The PDK used here is ASAP7 with modified .lib files: the timing, capacitance and power values were changed, while the .lef, .gds and wire RC files are unchanged. All results below are for the modified .lib, and differ from what the original PDK gives.

**src/rtl/prompt_sequencer.sv**
```systemverilog
// Switch-game round controller: LFSR target pick, per-round countdown, pass/fail.
// Optional PROMPT_SPEEDUP_EN shortens the round time as more rounds are passed.
module prompt_sequencer #(
    parameter int          NUM_SW    = 10,
    parameter int          ROUND_S   = 15,
    parameter int          GAP_S     = 5,
    parameter logic [15:0] LFSR_SEED = 16'hACE1
) (
    input  logic              clk,
    input  logic              reset_btn_n,
    input  logic              tick,
    input  logic              start,
    input  logic [NUM_SW-1:0] sw,
    output logic [NUM_SW-1:0] ledr,
    output logic [5:0]        count,
    output logic              round_active,
    output logic              round_pass,
    output logic              round_fail,
    output logic [6:0]        round_num
);

    typedef enum logic [2:0] {
        S_IDLE,
        S_ARM,
        S_PLAY,
        S_GAP,
        S_OVER
    } state_e;

    state_e            state_q, state_d;
    logic [15:0]       lfsr_q, lfsr_d;
    logic [3:0]        tgt_q, tgt_d;
    logic [5:0]        count_q, count_d;
    logic [6:0]        rnum_q, rnum_d;
    logic [NUM_SW-1:0] ledr_q, ledr_d;
    logic              active_q, active_d;
    logic              pass_q, pass_d;
    logic              fail_q, fail_d;

    logic [3:0]        cand;
    logic [NUM_SW-1:0] cand_hot;
    logic [NUM_SW-1:0] tgt_hot;
    logic [5:0]        round_time;

    function automatic logic [NUM_SW-1:0] onehot(input logic [3:0] i);
        return NUM_SW'(1) << i;
    endfunction

`ifdef PROMPT_SPEEDUP_EN
    logic [6:0] dec;
    assign dec = rnum_q / 7'd5;
    assign round_time = (7'(ROUND_S) >= dec + 7'd5) ?
                        6'(7'(ROUND_S) - dec) : 6'd5;
`else
    assign round_time = 6'(ROUND_S);
`endif

    assign cand     = lfsr_q[3:0];
    assign cand_hot = onehot(cand);
    assign tgt_hot  = onehot(tgt_q);

    always_comb begin
        state_d = state_q;
        tgt_d   = tgt_q;
        count_d = count_q;
        rnum_d  = rnum_q;
        pass_d  = 1'b0;
        fail_d  = 1'b0;
        lfsr_d  = {lfsr_q[14:0],
                   lfsr_q[15] ^ lfsr_q[13] ^ lfsr_q[12] ^ lfsr_q[10]};
        unique case (state_q)
            S_IDLE: begin
                if (start) begin
                    state_d = S_ARM;
                    rnum_d  = '0;
                end
            end
            S_ARM: begin
                if (({1'b0, cand} < 5'(NUM_SW)) && (sw != cand_hot)) begin
                    tgt_d   = cand;
                    count_d = round_time;
                    state_d = S_PLAY;
                end
            end
            S_PLAY: begin
                // An exact match wins even on the cycle the timer hits zero.
                if (sw == tgt_hot) begin
                    pass_d  = 1'b1;
                    rnum_d  = (rnum_q == 7'd99) ? rnum_q : rnum_q + 7'd1;
                    count_d = 6'(GAP_S);
                    state_d = S_GAP;
                end else if (count_q == '0) begin
                    fail_d  = 1'b1;
                    state_d = S_OVER;
                end else if (tick) begin
                    count_d = count_q - 6'd1;
                end
            end
            S_GAP: begin
                if (count_q == '0) begin
                    state_d = S_ARM;
                end else if (tick) begin
                    count_d = count_q - 6'd1;
                end
            end
            S_OVER: begin
                count_d = '0;
                if (start) begin
                    state_d = S_ARM;
                    rnum_d  = '0;
                end
            end
            default: state_d = S_IDLE;
        endcase

        unique case (state_d)
            S_PLAY:  ledr_d = onehot(tgt_d);
            S_OVER:  ledr_d = '1;
            default: ledr_d = '0;
        endcase
        active_d = (state_d == S_PLAY);
    end

    always_ff @(posedge clk or negedge reset_btn_n) begin
        if (!reset_btn_n) begin
            state_q  <= S_IDLE;
            lfsr_q   <= LFSR_SEED;
            tgt_q    <= '0;
            count_q  <= '0;
            rnum_q   <= '0;
            ledr_q   <= '0;
            active_q <= 1'b0;
            pass_q   <= 1'b0;
            fail_q   <= 1'b0;
        end else begin
            state_q  <= state_d;
            lfsr_q   <= lfsr_d;
            tgt_q    <= tgt_d;
            count_q  <= count_d;
            rnum_q   <= rnum_d;
            ledr_q   <= ledr_d;
            active_q <= active_d;
            pass_q   <= pass_d;
            fail_q   <= fail_d;
        end
    end

    assign ledr         = ledr_q;
    assign count        = count_q;
    assign round_active = active_q;
    assign round_pass   = pass_q;
    assign round_fail   = fail_q;
    assign round_num    = rnum_q;

endmodule
```
**config.mk**
```make
export PLATFORM = asap7
export DESIGN_NAME = prompt_sequencer
export DESIGN_NICKNAME = d
export VERILOG_FILES = /design/src/rtl/prompt_sequencer.sv
export SDC_FILE = /design/constraint.sdc
export NUM_CORES = 1
export LEC_CHECK = 0
export ABC_CLOCK_PERIOD_IN_PS = 420
export BC_NLDM_LIB_FILES = /design/modified/asap7sc7p5t_AO_RVT_FF_nldm_211120.lib /design/modified/asap7sc7p5t_INVBUF_RVT_FF_nldm_220122.lib /design/modified/asap7sc7p5t_OA_RVT_FF_nldm_211120.lib /design/modified/asap7sc7p5t_SIMPLE_RVT_FF_nldm_211120.lib /design/modified/asap7sc7p5t_SEQ_RVT_FF_nldm_220123.lib
export BUFFER_PORTS_ARGS = -buffer_cell BUFx2_ASAP7_75t_R
export CORE_ASPECT_RATIO = 1.4
export CORE_MARGIN = 1
export CORE_UTILIZATION = 60
export CORNER = BC
export DETAILED_ROUTE_END_ITERATION = 8
export PLACE_DENSITY = 0.87
export SYNTH_ARGS = -nofsm -noshare
export SYNTH_HDL_FRONTEND = slang
export SYNTH_SLANG_ARGS = --single-unit
```
**constraint.sdc**
```tcl
# times in ps, capacitances in fF
create_clock -name clk -period 420 [get_ports clk]
set_input_delay 63 -clock clk [delete_from_list [all_inputs] [get_ports clk]]
set_output_delay 63 -clock clk [all_outputs]
set_load 10 [all_outputs]
```
**asap7_excerpts/config.mk**
```make
# Excerpt of asap7/config.mk
# The design's config.mk overrides what is set with ?=.
export DONT_USE_CELLS          = *x1p*_ASAP7* *xp*_ASAP7*
export DONT_USE_CELLS          += SDF* ICG*
export IO_PLACER_H             ?= M4
export IO_PLACER_V             ?= M5
export MIN_ROUTING_LAYER       ?= M2
export MIN_CLK_ROUTING_LAYER   ?= M4
export MAX_ROUTING_LAYER       ?= M7
```
**asap7_excerpts/tech.lef**
```lef
# Excerpt of asap7/lef/asap7_tech_1x_201209.lef
LAYER M1
  TYPE ROUTING ;
  DIRECTION VERTICAL ;
  PITCH 0.036 ;
  WIDTH 0.018 ;
END M1
LAYER M2
  TYPE ROUTING ;
  DIRECTION HORIZONTAL ;
  WIDTH 0.018 ;
  PITCH 0.045 0.036 ;
END M2
LAYER M3
  TYPE ROUTING ;
  DIRECTION VERTICAL ;
  PITCH 0.036 ;
  WIDTH 0.018 ;
END M3
LAYER M4
  TYPE ROUTING ;
  DIRECTION HORIZONTAL ;
  PITCH 0.048 ;
  WIDTH 0.024 ;
END M4
LAYER M5
  TYPE ROUTING ;
  DIRECTION VERTICAL ;
  PITCH 0.048 ;
  WIDTH 0.024 ;
END M5
LAYER M6
  TYPE ROUTING ;
  DIRECTION HORIZONTAL ;
  PITCH 0.064 ;
  WIDTH 0.032 ;
END M6
LAYER M7
  TYPE ROUTING ;
  DIRECTION VERTICAL ;
  PITCH 0.064 ;
  WIDTH 0.032 ;
  TYPE ROUTING ;
  DIRECTION VERTICAL ;
END M7
# Excerpt of asap7/lef/asap7sc7p5t_28_R_1x_220121a.lef
SITE asap7sc7p5t
  CLASS CORE ;
  SIZE 0.054 BY 0.270 ;
END asap7sc7p5t
```
**asap7_excerpts/setRC.tcl**
```tcl
# Excerpt of asap7/setRC.tcl
# Resistance in kohm and capacitance in fF, per um of wire. Final timing uses extracted values instead.
set_layer_rc -layer M2 -resistance 4.62311E-02 -capacitance 1.84542E-01
set_layer_rc -layer M3 -resistance 3.63251E-02 -capacitance 1.53955E-01
set_layer_rc -layer M4 -resistance 2.03083E-02 -capacitance 1.89434E-01
set_layer_rc -layer M5 -resistance 1.93005E-02 -capacitance 1.71593E-01
set_layer_rc -layer M6 -resistance 1.18619E-02 -capacitance 1.76146E-01
set_layer_rc -layer M7 -resistance 1.25311E-02 -capacitance 1.47030E-01
set_wire_rc -signal -resistance 3.23151E-02 -capacitance 1.73323E-01
set_wire_rc -clock -resistance 5.13971E-02 -capacitance 1.44549E-01
```
**asap7_excerpts/modified/cells.lib**
```liberty
/* Modified .lib (not the original ASAP7 values) */
/* An excerpt, not the whole library; the values are the modified ones that the flow read. Cells:
   for some kinds of gate, the type with the most instances after synthesis (run 1). Some cells of
   the worst setup path after synthesis (run 1) are included. Delay tables are given for some arcs
   of that path, cut to the rows and columns near its slews and loads. Of an arc's conditions, only
   those that set its delay on the path are kept. The other tables are samples, cut to their first
   index points. Units and nominal conditions, the same in each file, are given once. Everything
   else is left out. */
/* /design/modified/asap7sc7p5t_AO_RVT_FF_nldm_211120.lib (modified) */
library (asap7sc7p5t_AO_RVT_FF_nldm_211120) {
  delay_model : table_lookup;
  capacitive_load_unit (1,ff);
  leakage_power_unit : "1pW";
  time_unit : "1ps";
  voltage_unit : "1V";
  nom_voltage : 0.77;
  lu_table_template (delay_template_7x7_x1) {
    variable_1 : input_net_transition;
    variable_2 : total_output_net_capacitance;
  }
  power_lut_template (power_template_7x7_x1) {
    variable_1 : input_transition_time;
    variable_2 : total_output_net_capacitance;
  }
  cell (AO21x1_ASAP7_75t_R) {
    area : 0.08748;
    leakage_power () {
      value : 161.57;
    }
    pin (Y) {
      direction : output;
      function : "(A1 * A2) + (B)";
      internal_power () {
        related_pin : "B";
        when : "(!A1 * !A2)";
        rise_power (power_template_7x7_x1) {
          index_1 ("5, 10, 20");
          index_2 ("0.72, 1.44, 2.88");
          values ( \
            "0.0996504, 0.104338, 0.108404", \
            "0.0948656, 0.0987232, 0.102931", \
            "0.092064, 0.0955608, 0.100005" \
          );
        }
      }
    }
    pin (A1) {
      direction : input;
      capacitance : 0.917612;
      rise_capacitance : 0.917612;
      fall_capacitance : 0.905164;
    }
    pin (A2) {
      direction : input;
      capacitance : 0.938576;
      rise_capacitance : 0.938576;
      fall_capacitance : 0.938321;
    }
    pin (B) {
      direction : input;
      capacitance : 0.939005;
      rise_capacitance : 0.927691;
      fall_capacitance : 0.939005;
    }
  }
  cell (AO31x2_ASAP7_75t_R) {
    area : 0.23328;
    pin (Y) {
      direction : output;
      function : "(A1 * A2 * A3) + (B)";
      timing () {
        related_pin : "B";
        timing_sense : positive_unate;
        timing_type : combinational;
        when : "(A1 * A2 * !A3)";
        cell_rise (delay_template_7x7_x1) {
          index_1 ("5, 10");
          index_2 ("1.44, 2.88, 5.76");
          values ( \
            "20.0599, 23.395, 28.8429", \
            "21.7178, 24.9379, 30.3722" \
          );
        }
      }
    }
    pin (A1) {
      direction : input;
      capacitance : 1.83018;
      rise_capacitance : 1.80596;
      fall_capacitance : 1.83018;
    }
    pin (A2) {
      direction : input;
      capacitance : 1.71335;
      rise_capacitance : 1.71335;
      fall_capacitance : 1.71092;
    }
    pin (A3) {
      direction : input;
      capacitance : 1.69845;
      rise_capacitance : 1.69845;
      fall_capacitance : 1.69612;
    }
    pin (B) {
      direction : input;
      capacitance : 1.47404;
      rise_capacitance : 1.47404;
      fall_capacitance : 1.47303;
    }
  }
}
/* /design/modified/asap7sc7p5t_INVBUF_RVT_FF_nldm_220122.lib (modified) */
library (asap7sc7p5t_INVBUF_RVT_FF_nldm_211120) {
  lu_table_template (delay_template_7x7_x1) {
    variable_1 : input_net_transition;
    variable_2 : total_output_net_capacitance;
  }
  power_lut_template (power_template_7x7_x1) {
    variable_1 : input_transition_time;
    variable_2 : total_output_net_capacitance;
  }
  cell (BUFx12f_ASAP7_75t_R) {
    area : 0.26244;
    pin (Y) {
      direction : output;
      function : "A";
      timing () {
        related_pin : "A";
        timing_sense : positive_unate;
        timing_type : combinational;
        cell_rise (delay_template_7x7_x1) {
          index_1 ("20, 40");
          index_2 ("11.52, 23.04");
          values ( \
            "23.6577, 27.9801", \
            "28.2689, 32.6642" \
          );
        }
      }
    }
    pin (A) {
      direction : input;
      capacitance : 2.80989;
      rise_capacitance : 2.80989;
      fall_capacitance : 2.80466;
    }
  }
  cell (BUFx2_ASAP7_75t_R) {
    area : 0.0729;
    pin (Y) {
      direction : output;
      function : "A";
      timing () {
        related_pin : "A";
        timing_sense : positive_unate;
        timing_type : combinational;
        cell_rise (delay_template_7x7_x1) {
          index_1 ("5, 10");
          index_2 ("2.88, 5.76, 11.52");
          values ( \
            "20.2954, 25.7908, 36.1892", \
            "22.3537, 27.8526, 38.2491" \
          );
        }
      }
    }
    pin (A) {
      direction : input;
      capacitance : 0.623205;
      rise_capacitance : 0.623205;
      fall_capacitance : 0.622842;
    }
  }
  cell (BUFx6f_ASAP7_75t_R) {
    area : 0.1458;
    leakage_power () {
      value : 448.8;
    }
    pin (Y) {
      direction : output;
      function : "A";
    }
    pin (A) {
      direction : input;
      capacitance : 1.43981;
      rise_capacitance : 1.43981;
      fall_capacitance : 1.43599;
    }
  }
  cell (INVx1_ASAP7_75t_R) {
    area : 0.04374;
    leakage_power () {
      value : 66.8632;
    }
    pin (Y) {
      direction : output;
      function : "!A";
      timing () {
        related_pin : "A";
        timing_sense : negative_unate;
        timing_type : combinational;
        cell_rise (delay_template_7x7_x1) {
          index_1 ("5, 10");
          index_2 ("0.72, 1.44, 2.88");
          values ( \
            "5.14806, 7.10554, 10.9386", \
            "6.61307, 8.77241, 12.5882" \
          );
        }
      }
      internal_power () {
        related_pin : "A";
        rise_power (power_template_7x7_x1) {
          index_1 ("5, 10");
          index_2 ("0.72, 1.44, 2.88");
          values ( \
            "0.168603, 0.173646, 0.177783", \
            "0.162336, 0.165371, 0.168442" \
          );
        }
      }
    }
    pin (A) {
      direction : input;
      capacitance : 0.765762;
      rise_capacitance : 0.765719;
      fall_capacitance : 0.765762;
    }
  }
}
/* /design/modified/asap7sc7p5t_OA_RVT_FF_nldm_211120.lib (modified) */
library (asap7sc7p5t_OA_RVT_FF_nldm_211120) {
  lu_table_template (delay_template_7x7_x1) {
    variable_1 : input_net_transition;
    variable_2 : total_output_net_capacitance;
  }
  cell (OA211x2_ASAP7_75t_R) {
    area : 0.11664;
    pin (Y) {
      direction : output;
      function : "(A1 * B * C) + (A2 * B * C)";
      timing () {
        related_pin : "C";
        timing_sense : positive_unate;
        timing_type : combinational;
        when : "(A1 * !A2 * B)";
        cell_rise (delay_template_7x7_x1) {
          index_1 ("5, 10, 20");
          index_2 ("1.44, 2.88");
          values ( \
            "15.3395, 17.5293", \
            "15.9336, 18.123", \
            "16.9659, 19.144" \
          );
        }
      }
    }
    pin (A1) {
      direction : input;
      capacitance : 0.779279;
      rise_capacitance : 0.77276;
      fall_capacitance : 0.779279;
    }
    pin (A2) {
      direction : input;
      capacitance : 0.821403;
      rise_capacitance : 0.820896;
      fall_capacitance : 0.821403;
    }
    pin (B) {
      direction : input;
      capacitance : 0.629304;
      rise_capacitance : 0.629304;
      fall_capacitance : 0.619619;
    }
    pin (C) {
      direction : input;
      capacitance : 0.644056;
      rise_capacitance : 0.644056;
      fall_capacitance : 0.632364;
    }
  }
  cell (OA21x2_ASAP7_75t_R) {
    area : 0.10206;
    leakage_power () {
      value : 111.289;
    }
    pin (Y) {
      direction : output;
      function : "(A1 * B) + (A2 * B)";
    }
    pin (A1) {
      direction : input;
      capacitance : 0.890434;
      rise_capacitance : 0.878573;
      fall_capacitance : 0.890434;
    }
    pin (A2) {
      direction : input;
      capacitance : 0.933826;
      rise_capacitance : 0.933826;
      fall_capacitance : 0.933726;
    }
    pin (B) {
      direction : input;
      capacitance : 0.916302;
      rise_capacitance : 0.916302;
      fall_capacitance : 0.906123;
    }
  }
}
/* /design/modified/asap7sc7p5t_SIMPLE_RVT_FF_nldm_211120.lib (modified) */
library (asap7sc7p5t_SIMPLE_RVT_FF_nldm_250407) {
  lu_table_template (delay_template_7x7) {
    variable_1 : input_net_transition;
    variable_2 : total_output_net_capacitance;
  }
  cell (AND3x1_ASAP7_75t_R) {
    area : 0.08748;
    cell_leakage_power : 101.237;
    leakage_power () {
      value : 101.237;
    }
    pin (Y) {
      direction : output;
      function : "(A * B * C)";
    }
    pin (A) {
      direction : input;
      capacitance : 0.97345;
      rise_capacitance : 0.972109;
      fall_capacitance : 0.97345;
    }
    pin (B) {
      direction : input;
      capacitance : 0.912546;
      rise_capacitance : 0.912546;
      fall_capacitance : 0.895901;
    }
    pin (C) {
      direction : input;
      capacitance : 0.961671;
      rise_capacitance : 0.961671;
      fall_capacitance : 0.943882;
    }
  }
  cell (AND4x2_ASAP7_75t_R) {
    area : 0.11664;
    pin (Y) {
      direction : output;
      function : "(A * B * C * D)";
      timing () {
        related_pin : "A";
        timing_sense : positive_unate;
        timing_type : combinational;
        cell_rise (delay_template_7x7) {
          index_1 ("20, 40");
          index_2 ("2.88, 5.76, 11.52, 23.04");
          values ( \
            "25.974, 30.4398, 37.972, 51.4831", \
            "30.0833, 34.5839, 42.1315, 55.6486" \
          );
        }
      }
    }
    pin (A) {
      direction : input;
      capacitance : 0.978704;
      rise_capacitance : 0.977094;
      fall_capacitance : 0.978704;
    }
    pin (B) {
      direction : input;
      capacitance : 0.914327;
      rise_capacitance : 0.914327;
      fall_capacitance : 0.898047;
    }
    pin (C) {
      direction : input;
      capacitance : 0.910937;
      rise_capacitance : 0.910937;
      fall_capacitance : 0.89413;
    }
    pin (D) {
      direction : input;
      capacitance : 0.937356;
      rise_capacitance : 0.937356;
      fall_capacitance : 0.919138;
    }
  }
  cell (NAND2x1_ASAP7_75t_R) {
    area : 0.08748;
    cell_leakage_power : 77.4042;
    leakage_power () {
      value : 77.4042;
    }
    pin (Y) {
      direction : output;
      function : "(!A) + (!B)";
      timing () {
        related_pin : "A";
        timing_sense : negative_unate;
        timing_type : combinational;
        cell_rise (delay_template_7x7) {
          index_1 ("5, 10");
          index_2 ("0.72, 1.44");
          values ( \
            "5.9713, 7.51304", \
            "7.23336, 8.78431" \
          );
        }
      }
    }
    pin (A) {
      direction : input;
      capacitance : 1.54294;
      rise_capacitance : 1.54294;
      fall_capacitance : 1.49479;
    }
    pin (B) {
      direction : input;
      capacitance : 1.54519;
      rise_capacitance : 1.54288;
      fall_capacitance : 1.54519;
    }
  }
  cell (NOR2x1_ASAP7_75t_R) {
    area : 0.08748;
    cell_leakage_power : 93.122;
    leakage_power () {
      value : 93.122;
    }
    pin (Y) {
      direction : output;
      function : "(!A * !B)";
      timing () {
        related_pin : "A";
        timing_sense : negative_unate;
        timing_type : combinational;
        cell_rise (delay_template_7x7) {
          index_1 ("5, 10");
          index_2 ("0.72, 1.44");
          values ( \
            "5.35426, 6.84497", \
            "6.316, 7.85429" \
          );
        }
      }
    }
    pin (A) {
      direction : input;
      capacitance : 1.12212;
      rise_capacitance : 1.08433;
      fall_capacitance : 1.12212;
    }
    pin (B) {
      direction : input;
      capacitance : 1.13732;
      rise_capacitance : 1.13732;
      fall_capacitance : 1.1353;
    }
  }
  cell (OR2x2_ASAP7_75t_R) {
    area : 0.08748;
    pin (Y) {
      direction : output;
      function : "(A) + (B)";
      timing () {
        related_pin : "A";
        timing_sense : positive_unate;
        timing_type : combinational;
        cell_rise (delay_template_7x7) {
          index_1 ("10, 20, 40");
          index_2 ("1.44, 2.88");
          values ( \
            "16.0028, 18.3755", \
            "18.9738, 21.3464", \
            "23.2788, 25.6983" \
          );
        }
      }
    }
    pin (A) {
      direction : input;
      capacitance : 0.757837;
      rise_capacitance : 0.741195;
      fall_capacitance : 0.757837;
    }
    pin (B) {
      direction : input;
      capacitance : 0.755095;
      rise_capacitance : 0.755095;
      fall_capacitance : 0.754342;
    }
  }
  cell (OR3x1_ASAP7_75t_R) {
    area : 0.08748;
    cell_leakage_power : 76.447;
    leakage_power () {
      value : 76.447;
    }
    pin (Y) {
      direction : output;
      function : "(A) + (B) + (C)";
    }
    pin (A) {
      direction : input;
      capacitance : 0.862877;
      rise_capacitance : 0.862877;
      fall_capacitance : 0.861256;
    }
    pin (B) {
      direction : input;
      capacitance : 0.809407;
      rise_capacitance : 0.793927;
      fall_capacitance : 0.809407;
    }
    pin (C) {
      direction : input;
      capacitance : 0.853074;
      rise_capacitance : 0.835775;
      fall_capacitance : 0.853074;
    }
  }
  cell (TIEHIx1_ASAP7_75t_R) {
    area : 0.04374;
    cell_leakage_power : 1.24538;
    leakage_power () {
      value : 1.24538;
    }
    pin (H) {
      direction : output;
      function : "1";
    }
  }
  cell (XNOR2x2_ASAP7_75t_R) {
    area : 0.16038;
    cell_leakage_power : 262.421;
    leakage_power () {
      value : 262.421;
    }
    pin (Y) {
      direction : output;
      function : "(A * B) + (!A * !B)";
      timing () {
        related_pin : "A";
        timing_sense : non_unate;
        timing_type : combinational;
        cell_rise (delay_template_7x7) {
          index_1 ("5, 10");
          index_2 ("1.44, 2.88");
          values ( \
            "28.4074, 31.5137", \
            "29.9903, 33.104" \
          );
        }
      }
    }
    pin (A) {
      direction : input;
      capacitance : 1.4502;
      rise_capacitance : 1.44161;
      fall_capacitance : 1.4502;
    }
    pin (B) {
      direction : input;
      capacitance : 1.35922;
      rise_capacitance : 1.35922;
      fall_capacitance : 1.23041;
    }
  }
}
/* /design/modified/asap7sc7p5t_SEQ_RVT_FF_nldm_220123.lib (modified) */
library (asap7sc7p5t_SEQ_RVT_FF_nldm_220123) {
  lu_table_template (delay_template_7x7) {
    variable_1 : input_net_transition;
    variable_2 : total_output_net_capacitance;
  }
  power_lut_template (passive_power_template_7x1) {
    variable_1 : input_transition_time;
  }
  cell (DFFASRHQNx1_ASAP7_75t_R) {
    area : 0.37908;
    leakage_power () {
      value : 213.552;
    }
    pin (QN) {
      direction : output;
      function : "IQN";
      timing () {
        related_pin : "CLK";
        timing_sense : non_unate;
        timing_type : rising_edge;
        cell_rise (delay_template_7x7) {
          index_1 ("5, 10");
          index_2 ("0.72, 1.44, 2.88");
          values ( \
            "34.7273, 38.0473, 43.5271", \
            "36.1515, 39.4809, 44.9634" \
          );
        }
      }
    }
    pin (CLK) {
      direction : input;
      capacitance : 0.553467;
      rise_capacitance : 0.553467;
      fall_capacitance : 0.553254;
      internal_power () {
        when : "(!D * !RESETN * !SETN * !QN)";
        rise_power (passive_power_template_7x1) {
          index_1 ("5, 10, 20");
          values ( \
            "0.42816, 0.421965, 0.415964" \
          );
        }
      }
    }
    pin (D) {
      direction : input;
      capacitance : 0.685772;
      rise_capacitance : 0.685772;
      fall_capacitance : 0.682562;
    }
    pin (RESETN) {
      direction : input;
      capacitance : 0.8832;
      rise_capacitance : 0.8832;
      fall_capacitance : 0.880333;
    }
    pin (SETN) {
      direction : input;
      capacitance : 1.28091;
      rise_capacitance : 1.27832;
      fall_capacitance : 1.28091;
    }
    ff (IQN,IQNN) {
      clear : "!SETN";
      clocked_on : "CLK";
      next_state : "!D";
      preset : "!RESETN";
    }
  }
}
```
The following results are with the modified .lib, not the original.
---- Word level (Yosys, flattened, before mapping) ----
Cells that the tools add are included.
storage, ports and cells
  input bits .............................. 14
  register bits ........................... 49
  logic and storage cells ................. 62
cells by class
  reduce and logical (&&, ||, !) cells .... 8
  eq/ne operators ......................... 13
  add/sub/neg operators ................... 2
  bitwise operators ....................... 3
  magnitude comparators ................... 1
  shift operators ......................... 3
  multiplexer cells ....................... 23
operators with widths
  kind                                                                count
  1-bit by 4-bit left shift with 10-bit output, first input constant  3
  6-bit two-way mux                                                   4
  6-bit case mux with 4 select lines                                  1
  7-bit two-way mux                                                   3
  10-bit case mux with 2 select lines                                 1
  3-bit two-way mux                                                   5
  7-bit case mux with 2 select lines                                  1
  3-bit case mux with 4 select lines                                  1
  10-bit == test                                                      1
  10-bit inequality test                                              1
  3-bit by 2-bit == test with 1-bit output, second input constant     3
  4-bit two-way mux                                                   2
  7-bit by 1-bit adder with 7-bit output, second input constant       1
  7-bit == test, second input constant                                1
  3-bit == test, second input constant                                2
  6-bit zero test                                                     1
  2-bit inequality test, second input constant                        3
  6-bit by 1-bit subtractor with 6-bit output, second input constant  1
  1-bit two-way mux                                                   5
  4-bit < comparator, second input constant                           1
  4-bit AND reduction                                                 1
  4-bit nonzero test                                                  1
  3-bit by 1-bit == test with 1-bit output, second input constant     1
  3-bit zero test                                                     1
  6 further kinds                                                     8

---- Logic depth before layout (Yosys ltp) ----
Gate-level depths: netlist (run 1).
  depth in word-level cells ............... 7
  gate-level depth with buffers ........... 11

---- Least setup slack after synthesis (run 1) ----
OpenSTA, ideal clock, no wires.
  path kind ............................... input port to flip-flop
  from .................................... input sw[2]
  to ...................................... register ledr_q[1] (netlist: ledr[1])
  setup time .............................. 14.0 ps
  cell stages on the path ................. 9
  data required time ...................... 406.0 ps
  data arrival time ....................... 278.5 ps
  setup slack ............................. 127.5 ps
  cells stage by stage .................... BUFx2 -> OR2x2 -> AO31x2 -> OA211x2 -> AO221x2 -> OR3x1 -> AND4x2 -> BUFx12f -> AO31x2
on the way
  word-level cells in the longest chain between the ends .. 6
  elaborated cells between the ends (all ways) .. 12
  classes of those cells .................. eq/ne: 4; shift: 1; mux: 6; reduce/logical: 1
ends and longest elaborated chain
  element                                                                  RTL line  source
  start: declaration                                                       13        input logic [NUM_SW-1:0] sw,
  10-bit inequality test                                                   79        if (({1'b0, cand} < 5'(NUM_SW)) && (sw != cand_hot)) begin
  1-bit logical AND                                                        79
  3-bit two-way mux or 4-bit two-way mux (tied branches)                   79
  3-bit case mux with 4 select lines or 4-bit two-way mux (tied branches)  71        unique case (state_q)
  3-bit == test (tied with other cells)                                    116       unique case (state_d)
  10-bit case mux with 2 select lines *                                    116
  via ledr_d[1]                                                            35        logic [NUM_SW-1:0] ledr_q, ledr_d;
  end signal: assignment                                                   141       ledr_q <= ledr_d;
  end: declaration                                                         35
Mark *: on every way through the listed nets, which the timed path passes. The rest lies on a longest branch.
A chain may end at the register's enable or synchronous reset.

---- Worst setup path in the final report (run 1) ----
  from .................................... register lfsr_q[0]
  to ...................................... register ledr_q[4] (netlist: ledr[4])
on the way
  word-level cells in the longest chain between the ends .. 7
  elaborated cells between the ends (all ways) .. 12
  classes of those cells .................. order compare: 1; eq/ne: 3; shift: 2; mux: 5; reduce/logical: 1
ends and longest elaborated chain
  element                                                                  RTL line  source
  start: declaration                                                       31        logic [15:0] lfsr_q, lfsr_d;
  start signal: assignment                                                 137       lfsr_q <= lfsr_d;
  1-bit by 4-bit left shift with 10-bit output                             46        return NUM_SW'(1) << i;
  10-bit inequality test                                                   79
  1-bit logical AND                                                        79
  3-bit two-way mux or 4-bit two-way mux (tied branches)                   79
  3-bit case mux with 4 select lines or 4-bit two-way mux (tied branches)  71
  3-bit == test (tied with other cells)                                    116
  10-bit case mux with 2 select lines *                                    116
  via ledr_d[4]                                                            35
Marked as above.

---- Cells and area after synthesis (run 1), for the excerpt's cell types ----
cells by type
  cell              count  area of all instances (µm²)
  INVx1             58     2.537
  DFFASRHQNx1       49     18.575
  AO21x1            25     2.187
  NAND2x1           25     2.187
  OR3x1             22     1.925
  OA21x2            13     1.327
  AO31x2            12     2.799
  AND3x1            12     1.050
  OA211x2           11     1.283
  OR2x2             10     0.875
  BUFx6f            8      1.166
  BUFx2             7      0.510
  BUFx12f           4      1.050
  XNOR2x2           4      0.642
  NOR2x1            4      0.350
  AND4x2            1      0.117
  TIEHIx1           1      0.044
  other types (23)  97     12.349
  all cells         363    50.972

---- Worst setup path after synthesis (run 1), arc by arc ----
OpenSTA, ideal clock, no wires.
launch
  path kind ............................... input port to flip-flop
  arrival at the input port ............... 63.0 ps
arc by arc
  cell     pins   edges       input slew (ps)  fanout  load (fF)  arc delay (ps)
  BUFx2    A->Y   rise->rise  0.0              6       7.35       26.6
  OR2x2    A->Y   rise->rise  33.0             1       1.47       21.8
  AO31x2   B->Y   rise->rise  8.8              1       0.64       19.5
  OA211x2  C->Y   rise->rise  8.7              2       2.19       16.9
  AO221x2  C->Y   rise->rise  9.5              6       5.86       27.9
  OR3x1    A->Y   rise->rise  27.6             4       4.43       24.7
  AND4x2   A->Y   rise->rise  28.7             3       6.24       32.9
  BUFx12f  A->Y   rise->rise  22.4             10      15.33      25.7
  AO31x2   A2->Y  rise->rise  17.4             1       0.69       19.5
end of the path
  data arrival time ....................... 278.5 ps
  data required time ...................... 406.0 ps
  setup slack ............................. 127.5 ps

The following results are with the modified .lib, not the original.
==> impl_table.tex, run 1 <==
\begin{tabular}{lr}
\hline
Metric & Value \\
\hline
\multicolumn{2}{l}{\textbf{Status}} \\
Result of the run & completed \\
\multicolumn{2}{l}{\textbf{Drt}} \\
Post-route antenna net violation count & 0 \\
Via count & 3563 \\
Average detailed-routed wire length per instance & 1.80 um \\
Routed wire length & 930 um \\
First DRT Iteration DRCs & about 110 \\
Via-to-Cell Ratio & 6.91 \\
Remaining design rule violation count & 0 \\
DR pass1 iterations & 4 \\
\multicolumn{2}{l}{\textbf{Timing}} \\
Actual slew at the worst max-slew pin & 167 ps \\
RSZ-0062 raised after global routing & no \\
Headroom to the max-slew limit & a little under half \\
Final period demand of the worst path & 336 ps \\
Worst clock skew on the final layout & 6.12 ps \\
Aggregate negative setup slack & 0 ps \\
Final worst-path cycle share & about four fifths \\
Fmax achieved & about 3.0 GHz \\
Count of pins over their slew limit & 0 \\
Final-layout worst hold slack & between 20 and 30 ps \\
Final setup vio count & 0 \\
Final Hold Viols & 0 \\
\multicolumn{2}{l}{\textbf{Layout}} \\
Synthesis-to-layout area growth & 10.4\% \\
Commonest cells after routing, fill and taps aside & INVx1\_ASAP7\_75t\_R, DFFASRHQNx1\_ASAP7\_75t\_R, TIEHIx1\_ASAP7\_75t\_R \\
Leading cell type in the layout, fill and taps excluded & INVx1\_ASAP7\_75t\_R \\
Share of layout cells above drive strength 1 & approximately 31\% \\
Number of antenna repair diodes & 0 \\
Final \#Nets & 449 \\
Core occupancy in the finished layout & 67.5\% \\
\multicolumn{2}{l}{\textbf{Placement}} \\
Final weighted congestion of routability-driven global placement & 0.559 \\
Half-perimeter wire length after placement & 730 um \\
Port Buf Inserts & 39 \\
\multicolumn{2}{l}{\textbf{Floorplanning}} \\
Initial Util & 61.1\% \\
Width of the die & 9.79 um \\
Number of placement rows & 40 \\
Total Die Area & between 100 and 150 um\^{}2 \\
Die extent in y & 12.9 um \\
Number of I/O pins & 40 \\
Area of the core & roughly 83 um\^{}2 \\
\multicolumn{2}{l}{\textbf{Worst setup path}} \\
Peak per-stage delay on the critical path & 87 ps \\
Beginning of the worst register-to-register path & lfsr\_q[0]\$\_DFF\_PN1\_ \\
Worst Path Arrival & 396 ps \\
Worst-case register-to-register setup slack & about 84 ps \\
Endpoint class of the critical path & register \\
Worst setup SP type & register \\
Worst Reg2Reg Path Length in Cells & 7 \\
Critical path endpoint & ledr[4]\$\_DFF\_PN0\_ \\
Reg-to-Reg End & ledr[4]\$\_DFF\_PN0\_ \\
Crit path buffers/inverters & 1 \\
Required time worst endpoint & 480 ps \\
Highest fanout seen on the critical path & 14 \\
Worst setup path class & register to register \\
Slowest library cell on the worst path & DFFASRHQNx1\_ASAP7\_75t\_R \\
Cell family with most CP delay & simple AND/OR/NAND/NOR gates \\
Stages on worst setup path & 7 \\
Worst setup startpoint & lfsr\_q[0]\$\_DFF\_PN1\_ \\
CP cell instances & INVx2, AND3x1, XNOR2x2, OR5x1, OR3x1, AND4x2, AO31x2 \\
\multicolumn{2}{l}{\textbf{Global routing}} \\
Global-route wire length before repair & 1.54 mm \\
Final global-route overflow total & 0 \\
Maximum number of pins on one net before global-route repair & 32 \\
Via count of the first global-routing pass & 3308 \\
Total routing resource utilization after global routing & between 9 and 10\% \\
\multicolumn{2}{l}{\textbf{Synthesis}} \\
Count of distinct cell types in the synthesized netlist & 40 \\
Library cell occupying the most area in the post-synthesis netlist & DFFASRHQNx1\_ASAP7\_75t\_R \\
Post-synthesis average cell area & 0.140 um\^{}2 \\
Summed instance area of the synthesized netlist & 51.0 um\^{}2 \\
Flops \& latches, synth & between 40 and 50 \\
Share of the synthesized area in the top cell type & 36.4\% \\
Instance count of the mapped netlist & about 360 \\
Yosys synthesis warning count & 1 \\
Sequential fraction of the synthesis area & 36.4\% \\
Synth area leaders & DFFASRHQNx1\_ASAP7\_75t\_R, AO31x2\_ASAP7\_75t\_R, INVx1\_ASAP7\_75t\_R \\
\multicolumn{2}{l}{\textbf{Clocking}} \\
Deepest level of the CTS H-tree & 2 \\
Clock Latency Late Sink & 64 ps \\
Total CTS buffers & 5 \\
Clock sink count & 49 \\
Clock input transition at the sequential cells of the worst setup and hold paths & 34 ps \\
Cell at the root of the clock tree & BUFx4\_ASAP7\_75t\_R \\
Post CTS Setup Buffer Count & 0 \\
Post-cts gate resize count & 0 \\
CTS tree & done \\
Clock Tree Buf Depth & 2 \\
Quantity of hold-fixing buffers added after cts & 0 \\
\multicolumn{2}{l}{\textbf{Pwr}} \\
Leakage & about 36 nW \\
IR Drop Worst-Case VDD & approximately 7 mV \\
Cell Pwr Density & about 18000 nW/um\^{}2 \\
\multicolumn{2}{l}{\textbf{Min path}} \\
Class of the tightest hold or removal check & register to register \\
\multicolumn{2}{l}{\textbf{Job}} \\
Max-cap check violation count & 0 \\
\hline
\end{tabular}
[how the worst min path moves through the flow]
stage                              from  cells after the start              endpoint
floorplan           lfsr_q[9]$_DFF_PN0_                      1  lfsr_q[10]$_DFF_PN1_
global placement    lfsr_q[8]$_DFF_PN0_                      1   lfsr_q[9]$_DFF_PN0_
detailed placement  lfsr_q[6]$_DFF_PN1_                      1   lfsr_q[7]$_DFF_PN1_
CTS                 lfsr_q[7]$_DFF_PN1_                      1   lfsr_q[8]$_DFF_PN0_
global route        lfsr_q[7]$_DFF_PN1_                      1   lfsr_q[8]$_DFF_PN0_
finish              lfsr_q[7]$_DFF_PN1_                      1   lfsr_q[8]$_DFF_PN0_
[where the power goes]
group / internal, W / switching, W
registers: 0.000231 / 0.0000732
logic: 0.000208 / 0.000398
clock network: 0.0000355 / 0.0000720
[metal layers]
layer / vias to the layer above / wire length, um / GRT usage (%)
M1: 1365 / - / -
M2: 1933 / 300 / 18.6
M3: 238 / 534 / 21.8
M4: 27 / 73 / 1.84
M5: 0 / 22 / 2.34
M6: 0 / 0 / 0
M7: - / 0 / 0
[worst reg2reg max path, stage delays in order, from the launching register on]
cell and delay (ps):
DFFASRHQNx1_ASAP7_75t_R 87, INVx2_ASAP7_75t_R 30, AND3x1_ASAP7_75t_R 25, XNOR2x2_ASAP7_75t_R 36, OR5x1_ASAP7_75t_R 61, OR3x1_ASAP7_75t_R 34
AND4x2_ASAP7_75t_R 30, AO31x2_ASAP7_75t_R 28
[cell usage after synthesis]
master and count:
AO221x2_ASAP7_75t_R 1, NOR2x1_ASAP7_75t_R 4, BUFx12f_ASAP7_75t_R 4, AND4x2_ASAP7_75t_R 1, TIEHIx1_ASAP7_75t_R 1, XNOR2x2_ASAP7_75t_R 4, INVx2_ASAP7_75t_R 6, OA31x2_ASAP7_75t_R 10
NAND2x1_ASAP7_75t_R 25, BUFx4f_ASAP7_75t_R 2, AOI22x1_ASAP7_75t_R 12, OA22x2_ASAP7_75t_R 1, AOI211x1_ASAP7_75t_R 3, XOR2x2_ASAP7_75t_R 1, AO31x2_ASAP7_75t_R 12, BUFx3_ASAP7_75t_R 3
NAND2x2_ASAP7_75t_R 1, OA211x2_ASAP7_75t_R 11, DFFASRHQNx1_ASAP7_75t_R 49, OR4x1_ASAP7_75t_R 12, OR5x1_ASAP7_75t_R 3, INVx1_ASAP7_75t_R 58, AO32x1_ASAP7_75t_R 1, OR3x2_ASAP7_75t_R 1
OA21x2_ASAP7_75t_R 13, AND5x2_ASAP7_75t_R 1, AND2x2_ASAP7_75t_R 9, BUFx6f_ASAP7_75t_R 8, AND5x1_ASAP7_75t_R 3, AOI221x1_ASAP7_75t_R 1, OAI21x1_ASAP7_75t_R 6, AND3x1_ASAP7_75t_R 12
OA33x2_ASAP7_75t_R 2, AOI21x1_ASAP7_75t_R 6, AND4x1_ASAP7_75t_R 9, AO22x1_ASAP7_75t_R 3, AO21x1_ASAP7_75t_R 25, OR2x2_ASAP7_75t_R 10, BUFx2_ASAP7_75t_R 7, OR3x1_ASAP7_75t_R 22
[metrics by stage]
stage / total power, W / instance area (um^2) / instances / setup slack (ps)
floorplan: 0.000889 / 53.1 / 411 / 128
global placement: 0.000905 / 55.2 / 508 / 100
detailed placement: 0.000913 / 55.2 / 508 / 93.9
CTS: 0.00102 / 56.3 / 516 / 89.8
global route: 0.00105 / 56.3 / 516 / 81.7
finish: 0.00102 / 56.3 / 516 / 84.5
[state kept, by name (all words and copies together), names as in the netlist]
name,count
count,6
round_num,7
round_active,1
state_q,3
round_pass,1
tgt_q,4
round_fail,1
lfsr_q,16
ledr,10
[area by class of cell]
| type | count | area [um^2] |
|---|---|---|
| well taps | 80 | 2.33 |
| repair buffers | 41 | 3.02 |
| clock inverters | 3 | 0.554 |
| clock buffers | 5 | 0.510 |
| inverters | 64 | 2.89 |
| tie cells | 49 | 2.14 |
| flip-flops and latches | 49 | 18.6 |
| fillers | 445 | 27.1 |
| multi-input cells | 225 | 26.2 |
[cell families after synthesis]
kind of cell,Yosys count,synth area share (%)
and+or+nand+nor,113,20.9
AOI/OAI and AO/OA,107,29.0
buffers and inverters,88,12.0
DFF,49,36.4
xor gates and xnor gates,5,1.57
other,1,0.0858
(Power assumes the default switching activity.)
==> run 2: changes to the inputs <==
ABC_CLOCK_PERIOD_IN_PS = 280   (was 420)
CORE_UTILIZATION = 54   (was 60)
PLACE_DENSITY = 0.84   (was 0.87)
clock period = 280 ps   (was 420 ps; I/O delays follow)
The following results are with the modified .lib, not the original.
==> run 2 against run 1 <==
Against the previous run: the flow now finishes with violations (negative setup slack); first-iteration DRC count is 0.95% lower; non-clock buffer count is 40 higher; sequential cell count stayed put; die area is 9.1% higher; cell count is 8.7% higher; critical endpoint is now round_num[5]$_DFFE_PN0P_; fmax is 19% higher; wire length is 6.9% higher; combinational power is 68% higher; via count is 7.3% higher; sequential share of layout area is 2.2 points lower.
==> impl_table.tex, run 2 (synthesis results as in run 1) <==
\begin{tabular}{lr}
\hline
Metric & Value \\
\hline
\multicolumn{2}{l}{\textbf{Layout}} \\
Register area & 18.6 um\^{}2 \\
Leading cell type in the layout, fill and taps excluded & INVx1\_ASAP7\_75t\_R \\
Final \#Nets & roughly 500 \\
Number of antenna repair diodes & 0 \\
Area of the multi-input gates & 26.6 um\^{}2 \\
Final instance count without filler cells & 561 \\
Commonest cells after routing, fill and taps aside & INVx1\_ASAP7\_75t\_R, DFFASRHQNx1\_ASAP7\_75t\_R, TIEHIx1\_ASAP7\_75t\_R \\
Filler Cell Count & between 400 and 500 \\
Number of flip-flops under the largest register name & 16 \\
Synthesis-to-layout area growth & 18.3\% \\
Fin area & 60.3 um\^{}2 \\
Share of layout cells above drive strength 1 & 37.3\% \\
Register with the highest flop count & lfsr\_q \\
\multicolumn{2}{l}{\textbf{Drt}} \\
Via-to-Cell Ratio & between 6 and 7 \\
Post-route antenna net violation count & 0 \\
DR pass1 iterations & 3 \\
Remaining design rule violation count & 0 \\
Average detailed-routed wire length per instance & 1.77 um \\
Via count & 3824 \\
Routed wire length & 994 um \\
First DRT Iteration DRCs & 104 \\
\multicolumn{2}{l}{\textbf{Floorplanning}} \\
Initial Util & between 50\% and 60\% \\
Area of the core & between 90 and 100 um\^{}2 \\
Die extent in y & between 10 and 15 um \\
Width of the die & around 10 um \\
Total Die Area & between 100 and 150 um\^{}2 \\
Number of I/O pins & 40 \\
Number of placement rows & 42 \\
\multicolumn{2}{l}{\textbf{Global routing}} \\
Via count of the first global-routing pass & 3356 \\
Maximum number of pins on one net before global-route repair & 24 \\
Total routing resource utilization after global routing & 8.78\% \\
Final global-route overflow total & 0 \\
Global-route wire length before repair & 1.57 mm \\
\multicolumn{2}{l}{\textbf{Worst setup path}} \\
Dominant cell type by count on the critical path & AO21x1\_ASAP7\_75t\_R \\
Required time worst endpoint & between 300 and 400 ps \\
Worst Path Arrival & 330 ps \\
Slowest library cell on the worst path & DFFASRHQNx1\_ASAP7\_75t\_R \\
Peak per-stage delay on the critical path & 65 ps \\
Highest fanout seen on the critical path & 6 \\
Crit path buffers/inverters & 0 \\
CP cell instances & OR2x2, OR3x1, AO21x1, AO221x2, OR4x2, AO21x1, AOI21x1 \\
Endpoint class of the critical path & register \\
Worst setup SP type & register \\
Worst setup path class & register to register \\
Cell family with most CP delay & compound AO/OA/AOI/OAI gates \\
\multicolumn{2}{l}{\textbf{Pwr}} \\
PnR Total Power & 0.00158 W \\
Cell Pwr Density & 26100 nW/um\^{}2 \\
Leakage & 46.8 nW \\
IR Drop Worst-Case VDD & 9.81 mV \\
\multicolumn{2}{l}{\textbf{Clocking}} \\
CTS tree & done \\
Quantity of hold-fixing buffers added after cts & 0 \\
Clock input transition at the sequential cells of the worst setup and hold paths & about 28 ps \\
Clock Latency Late Sink & about 60 ps \\
Total CTS buffers & 5 \\
Cell at the root of the clock tree & BUFx4\_ASAP7\_75t\_R \\
Clock Tree Buf Depth & 2 \\
Clock sink count & 49 \\
Deepest level of the CTS H-tree & 2 \\
\multicolumn{2}{l}{\textbf{Timing}} \\
Final worst-path cycle share & 101\% \\
Actual slew at the worst max-slew pin & between 100 and 150 ps \\
Count of pins over their slew limit & 0 \\
Final setup vio count & 8 \\
Final Hold Viols & 0 \\
Worst-case setup margin in the final layout & -1.92 ps \\
Worst clock skew on the final layout & 3.78 ps \\
Final period demand of the worst path & 282 ps \\
RSZ-0062 raised after global routing & yes \\
Headroom to the max-slew limit & 60.3\% \\
Fmax achieved & 3.55 GHz \\
\multicolumn{2}{l}{\textbf{Min path}} \\
Class of the tightest hold or removal check & input pin to asynchronous set/reset pin \\
\multicolumn{2}{l}{\textbf{Status}} \\
Violations in the final reports & negative setup slack \\
Result of the run & finished with violations \\
\multicolumn{2}{l}{\textbf{Placement}} \\
Half-perimeter wire length after placement & 780 um \\
Placed insts & 543 \\
Port Buf Inserts & 39 \\
Setup slack after placement & -1.51 ps \\
Final weighted congestion of routability-driven global placement & between 0.5 and 0.6 \\
Area of placed instances & $\sim$58 um\^{}2 \\
\multicolumn{2}{l}{\textbf{Job}} \\
Max-cap check violation count & 0 \\
\hline
\end{tabular}
-- run 2: timing repair --
action                     4_1_cts  5_1_grt
setup endpoints to repair       14       18
resized for setup                1        7
setup buffers                    6        3
cloned                           0        2
pin swaps                        4        9
-- run 2: path summary, 6_finish.rpt --
path	start	end	slack, ps	depth (start not counted)
min reg2reg	lfsr_q[6]$_DFF_PN1_	lfsr_q[7]$_DFF_PN1_	30	1
min	reset_btn_n	ledr[3]$_DFF_PN0_	6	1
max reg2reg	tgt_q[0]$_DFF_PN0_	round_num[5]$_DFFE_PN0P_	-2	7
min in group clk	tick	count[0]$_DFFE_PN0P_	15	4
max	tgt_q[0]$_DFF_PN0_	round_num[5]$_DFFE_PN0P_	-2	7
max in group asynchronous	reset_btn_n	round_num[3]$_DFFE_PN0P_	196	2
-- run 2: cell type report --
type | count | area share, %
timing repair buffer | 81 | 11.7
sequential | 49 | 30.8
tap | 84 | 4.06
clock inverter | 2 | 0.218
inverter | 64 | 4.79
tie | 49 | 3.55
clock buffer | 5 | 0.846
multi-input combinational | 227 | 44.0
-- run 2: per-layer routing --
metal	up-vias	share of wire (%)	wire length (um)	global-route usage, %
M1	1453	-	-	-
M2	2079	30	301	17.5
M3	256	57	566	20.4
M5	0	3.2	32	2.16
M4	36	9.4	93	2.19
M6	0	0	0	0
M7	-	0	0	0
-- run 2: worst register-to-register path, stage by stage (launching register included) --
cell,delay [ps]
DFFASRHQNx1_ASAP7_75t_R,65
OR2x2_ASAP7_75t_R,32
OR3x1_ASAP7_75t_R,23
AO21x1_ASAP7_75t_R,22
AO221x2_ASAP7_75t_R,40
OR4x2_ASAP7_75t_R,46
AO21x1_ASAP7_75t_R,29
AOI21x1_ASAP7_75t_R,13
-- run 2: stage by stage --
| step | hold slack (ps) | TNS [ps] | util (%) |
|---|---|---|---|
| floorplan | 17.8 | 0 | - |
| finish | 5.51 | -7.15 | 65.2 |
| global placement | 30.2 | 0 | 63.3 |
| detailed placement | 30.5 | -5.99 | 63.3 |
| global route | 5.15 | -75.2 | 65.2 |
| CTS | 6.91 | -4.99 | 64.5 |
-- run 2: report_power, final --
part	switching [W]	total, W	internal (W)
clock network	0.0000874	0.000131	0.0000441
registers	0.0000730	0.000419	0.000346
logic	0.000652	0.00102	0.000372
